### src/rtl/ddr_burst_arbiter.sv
// Two-channel DDR burst arbiter: independent round-robin write and read
// directions sharing one downstream burst port each.

module ddr_burst_dir #(
    parameter int TIMEOUT = 1024
) (
    input  logic        clk,
    input  logic        rst,
    input  logic [1:0]  ch_req,
    input  logic [15:0] ch_len,
    input  logic [55:0] ch_addr,
    input  logic        burst_finish,
    output logic        busy,
    output logic        grant,
    output logic [1:0]  ch_finish,
    output logic [7:0]  burst_len,
    output logic [27:0] burst_addr,
    output logic        err
);

    localparam int CW = $clog2(TIMEOUT) + 1;
    localparam logic [CW-1:0] TERM = CW'(TIMEOUT - 1);

    typedef enum logic [1:0] {
        IDLE,
        BUSY,
        GAP
    } state_t;

    state_t        state_q, state_d;
    logic          grant_q, grant_d;
    logic          last_q, last_d;
    logic [7:0]    len_q, len_d;
    logic [27:0]   addr_q, addr_d;
    logic [CW-1:0] cnt_q, cnt_d;
    logic          gap_q, gap_d;
    logic          err_q, err_d;
    logic          pick;

    // Burst state and captured request; last grant resets to 1 so ch0 wins first tie
    always_ff @(posedge clk or posedge rst) begin
        if (rst) begin
            state_q <= IDLE;
            grant_q <= 1'b0;
            last_q  <= 1'b1;
            len_q   <= '0;
            addr_q  <= '0;
            cnt_q   <= '0;
            gap_q   <= 1'b0;
            err_q   <= 1'b0;
        end else begin
            state_q <= state_d;
            grant_q <= grant_d;
            last_q  <= last_d;
            len_q   <= len_d;
            addr_q  <= addr_d;
            cnt_q   <= cnt_d;
            gap_q   <= gap_d;
            err_q   <= err_d;
        end
    end

    // Arbitration, burst completion/timeout and the two-cycle request gap
    always_comb begin
        state_d   = state_q;
        grant_d   = grant_q;
        last_d    = last_q;
        len_d     = len_q;
        addr_d    = addr_q;
        cnt_d     = cnt_q;
        gap_d     = gap_q;
        err_d     = err_q;
        ch_finish = 2'b00;
        pick      = (ch_req == 2'b11) ? ~last_q : ch_req[1];
        unique case (state_q)
            IDLE: begin
                if (|ch_req) begin
                    grant_d = pick;
                    len_d   = pick ? ch_len[15:8] : ch_len[7:0];
                    addr_d  = pick ? ch_addr[55:28] : ch_addr[27:0];
                    cnt_d   = '0;
                    state_d = BUSY;
                end
            end
            BUSY: begin
                cnt_d = cnt_q + 1'b1;
                if (burst_finish || cnt_q == TERM) begin
                    ch_finish = grant_q ? 2'b10 : 2'b01;
                    last_d    = grant_q;
                    gap_d     = 1'b0;
                    state_d   = GAP;
                    if (!burst_finish) begin
                        err_d = 1'b1;
                    end
                end
            end
            GAP: begin
                gap_d = 1'b1;
                if (gap_q) begin
                    state_d = IDLE;
                end
            end
            default: state_d = IDLE;
        endcase
    end

    assign busy       = (state_q == BUSY);
    assign grant      = grant_q;
    assign burst_len  = len_q;
    assign burst_addr = addr_q;
    assign err        = err_q;

endmodule

module ddr_burst_arbiter #(
    parameter int AXI_DATA_WIDTH = 256,
    parameter int TIMEOUT        = 1024
) (
    input  logic                        m_axi_aclk,
    input  logic                        m_axi_areset,
    input  logic [1:0]                  ch_wr_req,
    input  logic [15:0]                 ch_wr_len,
    input  logic [55:0]                 ch_wr_addr,
    output logic [1:0]                  ch_wr_data_req,
    input  logic [2*AXI_DATA_WIDTH-1:0] ch_wr_data,
    output logic [1:0]                  ch_wr_finish,
    input  logic [1:0]                  ch_rd_req,
    input  logic [15:0]                 ch_rd_len,
    input  logic [55:0]                 ch_rd_addr,
    output logic [1:0]                  ch_rd_data_valid,
    output logic [1:0]                  ch_rd_finish,
    output logic                        wr_burst_req,
    output logic [7:0]                  wr_burst_len,
    output logic [27:0]                 wr_burst_addr,
    input  logic                        wr_burst_data_req,
    output logic [AXI_DATA_WIDTH-1:0]   wr_burst_data,
    input  logic                        wr_burst_finish,
    output logic                        rd_burst_req,
    output logic [7:0]                  rd_burst_len,
    output logic [27:0]                 rd_burst_addr,
    input  logic                        rd_burst_data_valid,
    input  logic                        rd_burst_finish,
    output logic [1:0]                  err
);

    logic wr_busy, wr_gnt, wr_err;
    logic rd_busy, rd_gnt, rd_err;

    ddr_burst_dir #(.TIMEOUT(TIMEOUT)) u_wr (
        .clk          (m_axi_aclk),
        .rst          (m_axi_areset),
        .ch_req       (ch_wr_req),
        .ch_len       (ch_wr_len),
        .ch_addr      (ch_wr_addr),
        .burst_finish (wr_burst_finish),
        .busy         (wr_busy),
        .grant        (wr_gnt),
        .ch_finish    (ch_wr_finish),
        .burst_len    (wr_burst_len),
        .burst_addr   (wr_burst_addr),
        .err          (wr_err)
    );

    ddr_burst_dir #(.TIMEOUT(TIMEOUT)) u_rd (
        .clk          (m_axi_aclk),
        .rst          (m_axi_areset),
        .ch_req       (ch_rd_req),
        .ch_len       (ch_rd_len),
        .ch_addr      (ch_rd_addr),
        .burst_finish (rd_burst_finish),
        .busy         (rd_busy),
        .grant        (rd_gnt),
        .ch_finish    (ch_rd_finish),
        .burst_len    (rd_burst_len),
        .burst_addr   (rd_burst_addr),
        .err          (rd_err)
    );

    assign wr_burst_req = wr_busy;
    assign rd_burst_req = rd_busy;
    assign err          = {rd_err, wr_err};

    // Zero-latency data steering toward the granted channel while busy
    always_comb begin
        ch_wr_data_req   = 2'b00;
        ch_rd_data_valid = 2'b00;
        wr_burst_data    = '0;
        if (wr_busy) begin
            ch_wr_data_req = wr_gnt ? {wr_burst_data_req, 1'b0}
                                    : {1'b0, wr_burst_data_req};
            wr_burst_data  = wr_gnt ? ch_wr_data[2*AXI_DATA_WIDTH-1:AXI_DATA_WIDTH]
                                    : ch_wr_data[AXI_DATA_WIDTH-1:0];
        end
        if (rd_busy) begin
            ch_rd_data_valid = rd_gnt ? {rd_burst_data_valid, 1'b0}
                                      : {1'b0, rd_burst_data_valid};
        end
    end

endmodule

### config.mk
export PLATFORM = asap7
export DESIGN_NAME = ddr_burst_arbiter
export DESIGN_NICKNAME = d
export VERILOG_FILES = /design/src/rtl/ddr_burst_arbiter.sv
export SDC_FILE = /design/constraint.sdc
export NUM_CORES = 1
export LEC_CHECK = 0
export ABC_AREA = 0
export BUFFER_PORTS_ARGS = -buffer_cell BUFx3_ASAP7_75t_R
export CAP_MARGIN = 0
export CELL_PAD_IN_SITES_DETAIL_PLACEMENT = 0
export CELL_PAD_IN_SITES_GLOBAL_PLACEMENT = 1
export CORE_AREA = 1 1 33.6 33.8
export CORNER = BC
export CTS_BUF_LIST = BUFx8_ASAP7_75t_R
export DETAILED_ROUTE_END_ITERATION = 12
export DIE_AREA = 0 0 34.6 34.8
export GPL_ROUTABILITY_DRIVEN = 0
export GPL_TIMING_DRIVEN = 0
export PLACE_DENSITY_LB_ADDON = 0.05
export SYNTH_ARGS = -nofsm -noshare
export SYNTH_HDL_FRONTEND = slang
export SYNTH_HIERARCHICAL = 1
export SYNTH_MINIMUM_KEEP_SIZE = 0
export SYNTH_SLANG_ARGS = --single-unit
### constraint.sdc
# times in ps, capacitances in fF
create_clock -name m_axi_aclk -period 310 [get_ports m_axi_aclk]
set_input_delay 93 -clock m_axi_aclk [delete_from_list [all_inputs] [get_ports m_axi_aclk]]
set_output_delay 93 -clock m_axi_aclk [all_outputs]
set_load 0.5 [all_outputs]
==> results.md, run 1 <==
Drt:
- After detailed routing, the number of vias per cell comes to 6.45.
- The post-route DRC violation count is 0.
- The total length of routed wires is 11200 um.
- The final route contains 18835 vias.
- After the first detailed-routing iteration, the DRC count stood at 300.
- After detailed routing, the average wire length per cell comes to 3.82 um.
- The number of optimization iterations in the first detailed-route pass is 4.
- The post-route antenna net violation count is 0.

Setup path:
- The capturing element of the worst setup path is wr_burst_data[141].
- The signal on the critical path passes through INVx3, BUFx6f, BUFx12f, BUFx12f, AND2x2, AO21x1, AND2x2, BUFx3.
- The launching element of the worst setup path is u_wr/grant.
- Of all nets on the critical path, the largest fanout is 10.
- For this run, the slowest stage of the critical path takes 46 ps.
- STA puts the critical path data required time at 217 ps.
- The classification of the worst setup path is flop to primary output.
- STA classifies the critical path startpoint as a flop.
- The critical register-to-register path endpoint is u_wr/burst_addr[23].
- The type of element capturing the critical path is a primary output.
- The critical register-to-register path startpoint is u_wr/state_q[0].
- The worst register-to-register path has a setup slack of 100 ps.
- Data arrives at the worst endpoint at 225 ps.
- The worst-path cell with the longest stage delay is DFFASRHQNx1_ASAP7_75t_R.
- The length in cells of the worst reg-to-reg path is 7.

GRT:
- Global routing finished with a remaining overflow of 0.
- Global routing consumed, on the M2 layer, 20.9% of the routing resources.
- The global routing stage identified its most utilized layer as M2.
- The M3 capacity usage during global routing is 17.6%.
- For this run, the total global-route usage over all layers was measured as 10.6%.
- The global-route M4 utilization is 9.13%.
- The largest net degree at the start of global routing is 36.
- The via count of the first global-routing pass is 17585.
- The wire length of the first global-routing pass is 14500 um.

Cells and area:
- The share of post-route cells with drive strength above 1 is 69.7%.
- The number of standard cells in the layout, taps in and fillers out is 2921.
- The layout has 5270 filler cells.
- Summing all non-filler instances in the final layout gives an area of 280 um^2.
- From synthesis to final layout, the design area changed by 70.4%.
- At the end of the flow, the number of nets in the layout was 3279.
- The repair_antennas step left the layout with diodes totalling 0.

Power:
- IR analysis of the VDD net gives a maximum drop of 5010 uV.
- The design draws 6810 uW.
- In this run the static leakage power is 0.186 uW.
- The power per cell area is 24300 mW/mm^2.

Clocking:
- The number of H-tree levels is 3.
- The clock passes through at most 2 buffers.
- Clock tree synthesis inserted a total of 9 buffers.
- The clock edge transition at the registers on the reported setup and hold paths is 16 ps.
- The CTS root buffer is BUFx8_ASAP7_75t_R.
- TritonCTS built the clock tree.
- The clock reaches the later pin of the worst-skew pair after 46 ps.
- The number of sinks on the clock net is 106.

Placement:
- The number of placed cells counting well taps is 2868.
- The post-place instance area is 266 um^2.
- Summed over all nets, the half-perimeter wirelength after detailed placement is 9680 um.
- At the placement stage, the worst setup path has a slack of -27.0 ps.
- Input and output buffers added on the ports amount to 1005.

STA:
- Setup violations remaining at the end of the flow were counted as 155.
- The maximum frequency from static timing analysis is 3.15 GHz.
- The worst slack on hold paths is 39.4 ps.
- The worst setup slack after layout is -7.88 ps.
- The final number of max-transition violations came to 0.
- Of the available clock period, the critical path in the final layout requires 103%.
- Setup repair after global routing could not meet its margin everywhere.
- The worst setup skew after layout is 3.64 ps.
- The tightest slew margin relative to the limit is 73.8%.
- At the pin with the least slew margin, the transition time is 84.0 ps.
- The final hold violation count is 0.
- The worst path in the final design needs a cycle of 318 ps, including I/O delays and setup.

Floorplanning:
- The height of the chip is 34.8 um.
- Pin placement for this block handled 1006 I/O pins.
- Measured along the x axis, the die boundary spans 34.6 um.
- The die area is 0.00120 mm^2.
- The total core area is 0.00106 mm^2.
- The initial standard-cell utilization of the core is 15.5%.
- The number of rows created at floorplan is 121.

Synth:
- The gate count of the mapped netlist is 1454.
- The synthesized netlist occupies a cell area of 164 um^2.
- After synthesis, the cell types taking the most area are AND2x2_ASAP7_75t_R 28%, DFFASRHQNx1_ASAP7_75t_R 24%, AO21x1_ASAP7_75t_R 15%, AOI211x1_ASAP7_75t_R 7.9%, OA211x2_ASAP7_75t_R 5.5%.
- The register area share after synthesis is 24.4%.
- The average footprint of a synthesized cell is 0.113 um^2.
- By count the netlist is led by 522 x AND2x2_ASAP7_75t_R, 276 x AO21x1_ASAP7_75t_R, 109 x INVx1_ASAP7_75t_R.
- The synthesized design contains 106 register bits.
- The distinct cell type count after synthesis is 29.
- The cell with the most instances after synthesis is AND2x2_ASAP7_75t_R.
- The area fraction of the dominant cell type after synthesis is 27.8%.
- The number of warnings reported in the yosys synthesis log is 34.
- The biggest area contributor in the post-synthesis netlist is AND2x2_ASAP7_75t_R.
- The most instantiated flip-flop cell in the synthesis netlist is DFFASRHQNx1_ASAP7_75t_R.
- The proportion of synthesized flip-flops having asynchronous set or reset is 100%.

Status:
- The flow ran to the end, but the final reports show violations.
- The checks that failed: negative setup slack.

Hold path:
- The worst min-delay path class is flop to flop.

Job:
- The tool flagged a number of max-cap violations equal to 0.
==> final cells by class <==
| type | instances | area, um^2 | share of cell area, % |
|---|---|---|---|
| clock inverter | 6 | 0.991 | 0.354 |
| tie | 106 | 4.64 | 1.65 |
| buffer | 132 | 14.9 | 5.31 |
| tap | 303 | 8.84 | 3.15 |
| multi-input combinational | 1102 | 110 | 39.4 |
| clock buffer | 10 | 1.75 | 0.624 |
| sequential | 106 | 40.2 | 14.3 |
| timing repair buffer | 1044 | 93.6 | 33.4 |
| inverter | 112 | 5.09 | 1.82 |
==> kinds of logic (layout without fill, tap and decap cells) <==
family / Yosys count / in the layout / synth area share, %
flops: 106 / 106 / 24.4
compound gates: 518 / 518 / 34.5
other cells: 2 / 106 / 0.0532
simple gates: 580 / 580 / 31.2
buf+inv: 244 / 1304 / 9.42
xor+xnor: 4 / 4 / 0.390
==> layout by cell type, fill, tap and decap left out, drive strengths merged, types with 18 or more instances in the layout <==
cell type  synthesis  final
DFFASRHQN        106    106
BUF              132   1186
TIEHI              2    106
AO21             276    276
INV              112    116
AOI211            74     74
AND3              18     18
AOI21             76     76
AND2             522    522
OA211             78     78
==> repair_timing <==
| action | in CTS | in global routing |
|---|---|---|
| gates cloned | 6 | 3 |
| setup buffers | 26 | 2 |
| endpoints found under the setup margin | 262 | 261 |
| pin swaps | 18 | 8 |
| hold buffers | 0 | 0 |
| endpoints found under the hold margin | 0 | 0 |
| gates resized for setup | 157 | 43 |
==> sequential cells by signal, summed over array words and instances (netlist names) <==
signal and count:
u_wr/last_q 1, u_rd/cnt_q 11, u_wr/burst_len 8, u_rd/burst_addr 28, u_rd/state_q 2, u_wr/cnt_q 11, u_rd/gap_q 1, u_wr/grant 1
u_rd/grant 1, u_wr/err 1, u_rd/err 1, u_wr/state_q 2, u_wr/burst_addr 28, u_rd/last_q 1, u_rd/burst_len 8, u_wr/gap_q 1
==> report_power, final <==
group,internal (uW),switching [uW],leakage (uW)
clock network,161,206,0.00197
registers,818,175,0.0124
logic,3110,2340,0.171
==> stage by stage <==
| stage | setup TNS, ps | utilization, % |
|---|---|---|
| 6_report | -446 | 26.3 |
| 5_1_grt | -2740 | 26.3 |
| 4_1_cts | -1606 | 26.1 |
| 3_5_place_dp | -4087 | 25.0 |
| 3_3_place_gp | -4007 | 25.0 |
| 2_1_floorplan | 0 | - |
==> worst min-delay path by stage <==
stage | start | endpoint | slack (ps) | depth (start not counted)
2_1_floorplan | u_rd/burst_addr[0] | u_rd/burst_addr[0] | 38 | 1
3_3_place_gp | u_wr/burst_len[6] | u_wr/burst_len[6] | 39 | 1
3_5_place_dp | u_wr/burst_len[0] | u_wr/burst_len[0] | 39 | 1
4_1_cts | u_rd/burst_addr[26] | u_rd/burst_addr[26] | 40 | 1
5_1_grt | u_rd/burst_addr[26] | u_rd/burst_addr[26] | 40 | 1
6_report | u_rd/burst_addr[26] | u_rd/burst_addr[26] | 39 | 1
==> worst max-delay path, delay by kind of cell, from the launching register on <==
family | cells | cell delay, ps
buf+inv | 5 | 75
simple gates | 2 | 32
flops | 1 | 46
compound gates | 1 | 19
==> layer usage <==
layer	part of all wire (%)	wire, um
M2	36	4000
M3	38	4250
M4	17	1940
M5	8.4	936
M6	0.35	39
M7	0	0
No activity file was read; power rests on OpenSTA's default activity.
==> run 2: changes to the inputs <==
--- a/config.mk
+++ b/config.mk
@@ -10,11 +10,11 @@
 export CAP_MARGIN = 0
 export CELL_PAD_IN_SITES_DETAIL_PLACEMENT = 0
 export CELL_PAD_IN_SITES_GLOBAL_PLACEMENT = 1
-export CORE_AREA = 1 1 33.6 33.8
+export CORE_AREA = 1 1 33.5 33.7
 export CORNER = BC
 export CTS_BUF_LIST = BUFx8_ASAP7_75t_R
 export DETAILED_ROUTE_END_ITERATION = 12
-export DIE_AREA = 0 0 34.6 34.8
+export DIE_AREA = 0 0 34.5 34.7
 export GPL_ROUTABILITY_DRIVEN = 0
 export GPL_TIMING_DRIVEN = 0
 export PLACE_DENSITY_LB_ADDON = 0.05
==> constraint.sdc (replaced) <==
# times in ps, capacitances in fF
create_clock -name m_axi_aclk -period 370 [get_ports m_axi_aclk]
set_input_delay 111 -clock m_axi_aclk [delete_from_list [all_inputs] [get_ports m_axi_aclk]]
set_output_delay 111 -clock m_axi_aclk [all_outputs]
set_load 0.5 [all_outputs]
==> run 2 against run 1 <==
  * The run now ends clean
  * Utilization shrank 0.74 points
  * Die area shrank 0.58%
  * Sequential cell count is the same
  * Sequential share of layout area grew 0.59 points
  * Register-to-register slack gained 60 ps
  * Critical path depth shrank 3
  * Combinational power shrank 24%
  * Final cell count shrank 1.2%
  * Cell area shrank 3.9%
  * Wire length shrank 1.3%
  * Largest power group unchanged
  * Hold slack is essentially flat
  * Global-route usage is essentially flat
==> results.md, run 2 (synthesized netlist as in run 1, its figures left out) <==
GRT:
- The overall global routing resource usage is 10.6%.
- Summed over all layers, the global routing overflow is 0.
- The largest net degree at the start of global routing is 37.
- The first global-routing pass estimated 14300 um of wire.
- The via count of the first global-routing pass is 17176.

Clocking:
- The CTS tree is built.
- Counting the buffers created by CTS gives 9.
- The clock passes through at most 2 buffers.
- The cell sitting at the root of the clock tree is a BUFx8_ASAP7_75t_R.
- The clock latency reported for the late side of the worst-skew pair is 46 ps.
- Clock-pin slew was measured on the worst setup and hold paths at 18 ps.
- Clock tree synthesis found a total of 106 sinks.
- The number of H-tree levels is 3.

Cells and area:
- The repair_antennas step left the layout with diodes totalling 0.
- The post-route netlist has 69.0% of its cells at a drive strength greater than 1.
- The post-route core utilization is 25.6%.
- The number of standard cells in the layout, taps in and fillers out is 2886.
- The signed area change from the synthesized netlist to the final layout is 63.7%.
- Leaving out fill and tap cells, the most frequent cells in the layout are 1061 x BUFx3_ASAP7_75t_R, 522 x AND2x2_ASAP7_75t_R, 276 x AO21x1_ASAP7_75t_R, 106 x DFFASRHQNx1_ASAP7_75t_R, 106 x TIEHIx1_ASAP7_75t_R.
- The count of fill cells added during filler insertion is 5236.
- The most common cell after layout, fill and taps aside is BUFx3_ASAP7_75t_R.
- After the last flow step, the layout net total stands at 3246.

STA:
- At the pin with the least slew margin, the transition time is 81.1 ps.
- The worst slack on hold paths is 39.4 ps.
- The count of final setup violators is 0.
- For the final routed database, the setup TNS stands at 0 ps.
- Setup repair after global routing left no endpoint under its margin.
- The final hold violation count came to 0.
- The minimum clock period is 356 ps.
- Clock skew on the completed layout was measured at 2.77 ps.
- The final number of max-transition violations came to 0.
- Of the available clock period, the critical path in the final layout requires 96.3%.
- Derived from the worst setup path, the maximum achievable clock frequency is 2.81 GHz.
- The tightest slew margin relative to the limit is 74.7%.

Placement:
- The port buffer count is 1005.
- The number of placed cells counting well taps is 2866.
- The post-detailed-placement half-perimeter wirelength is 9740 um.

Drt:
- The sum of M4 wire segment lengths after detailed routing is 1880 um.
- After detailed routing, the M3 layer carries 4150 um of wire.
- The post-route DRC violation count is 0.
- The total length of routed wires is 11000 um.
- After detailed routing, the average wire length per cell comes to 3.82 um.
- The first detailed-routing pass took 4 iterations.
- After the first detailed-routing iteration, the DRC count stood at 271.
- The total vias in the final route is 18584.
- The M2 wire length is 3930 um.
- In this run the remaining antenna-violating nets after routing total 0.
- The post-detailed-route via-to-cell ratio is 6.44.

Job:
- Across the run, the number of max-cap violations was 0.

Floorplanning:
- The initial standard-cell utilization of the core is 15.6%.
- The number of placed I/O pins is 1006.
- After floorplanning, the core was sized to cover 0.00105 mm^2.
- The die covers 0.00120 mm^2.
- The height of the chip is 34.7 um.
- From left edge to right edge, the die measures 34.5 um.
- The number of rows created at floorplan is 120.

Setup path:
- The startpoint kind of the worst setup timing path is a flop.
- The critical path is of the flop to primary output type.
- The arrival time at the worst endpoint is 245 ps.
- The launching element of the worst setup path is u_wr/cnt_q[0].
- The type of element capturing the critical path is a primary output.
- In this run the worst path has a maximum fanout of 6.
- Data on the critical path is required at its endpoint by 259 ps.
- Across all register-to-register paths, the minimum setup slack is 159 ps.
- For the worst flop-to-flop path, the logic depth is 4.
- The capturing element of the worst setup path is ch_wr_finish[1].
- The startpoint identified for the worst register-to-register timing path is u_wr/cnt_q[0].
- In this run the critical register-to-register path is captured at u_wr/err.

Power:
- The power per cell area is 19600 mW/mm^2.
- The leakage power summed over all cells is 0.173 uW.
- Across the VDD grid, the largest voltage drop is 4520 uV.

Hold path:
- The worst min-delay path class is flop to flop.

Status:
- The run finished with clean final reports.
run 2: changes by cell type in the layout (fill, tap and decap cells not counted), moves of 3 or more:
cell	before	now
AND2x2_ASAP7_75t_R	498	522
AND2x4_ASAP7_75t_R	24	0
AO21x1_ASAP7_75t_R	266	276
AO21x2_ASAP7_75t_R	10	0
BUFx12f_ASAP7_75t_R	19	0
BUFx2_ASAP7_75t_R	46	74
BUFx3_ASAP7_75t_R	1058	1061
BUFx4f_ASAP7_75t_R	18	3
BUFx6f_ASAP7_75t_R	33	3
INVx2_ASAP7_75t_R	3	6
INVx5_ASAP7_75t_R	2	5
run 2: area by class of cell:
cell class | count | area [um^2] | share of cell area (%)
Buffer | 132 | 10.7 | 3.99
Tap cell | 301 | 8.78 | 3.26
Timing Repair Buffer | 1011 | 88.9 | 33.0
Multi-Input combinational cell | 1102 | 109 | 40.4
Clock inverter | 7 | 0.627 | 0.233
Sequential cell | 106 | 40.2 | 14.9
Tie cell | 106 | 4.64 | 1.72
Inverter | 112 | 5.04 | 1.87
Clock buffer | 9 | 1.57 | 0.585
run 2: through the flow:
stage,area [um^2],total power [uW],setup slack (ps)
2_1_floorplan,169,3320,78.1
3_3_place_gp,266,5040,18.0
3_5_place_dp,266,5030,16.7
4_1_cts,269,5360,-0.135
5_1_grt,269,5550,0.958
6_report,269,5270,13.7
run 2: worst max-delay path, cell delays in order (launching register included):
cell	delay (ps)
DFFASRHQNx1_ASAP7_75t_R	58
OR4x2_ASAP7_75t_R	45
OR5x1_ASAP7_75t_R	46
INVx1_ASAP7_75t_R	14
OA211x2_ASAP7_75t_R	21
BUFx3_ASAP7_75t_R	13
run 2: worst min-delay path by stage:
stage | startpoint | endpoint | slack [ps] | depth (start not counted)
floorplan | u_rd/burst_addr[0] | u_rd/burst_addr[0] | 38 | 1
finish | u_wr/burst_addr[6] | u_wr/burst_addr[6] | 39 | 1
detailed placement | u_rd/burst_addr[2] | u_rd/burst_addr[2] | 39 | 1
CTS | u_rd/burst_addr[21] | u_rd/burst_addr[21] | 40 | 1
global placement | u_rd/burst_addr[1] | u_rd/burst_addr[1] | 39 | 1
global route | u_wr/burst_addr[8] | u_wr/burst_addr[8] | 41 | 1
run 2: per-layer routing:
layer	up-vias	share of wire, %	track usage, %
M1	7007	-	-
M2	9536	36	21.0
M3	1443	38	17.6
M4	564	17	8.88
M5	26	8.9	5.09
M6	8	0.76	0.762
M7	-	0	0
run 2: timing repair:
action / 4_1_cts / 5_1_grt
pin swaps: 0 / 1
setup buffers: 2 / 2
hold buffers: 0 / 0
resized for setup: 15 / 2
setup endpoints to repair: 251 / 222
run 2: power breakdown:
part	leakage, uW	switching, uW	internal, uW	total [uW]
registers	0.0124	155	685	841
logic	0.159	1830	2300	4140
clock network	0.00184	173	123	296
total	0.173	2160	3110	5270
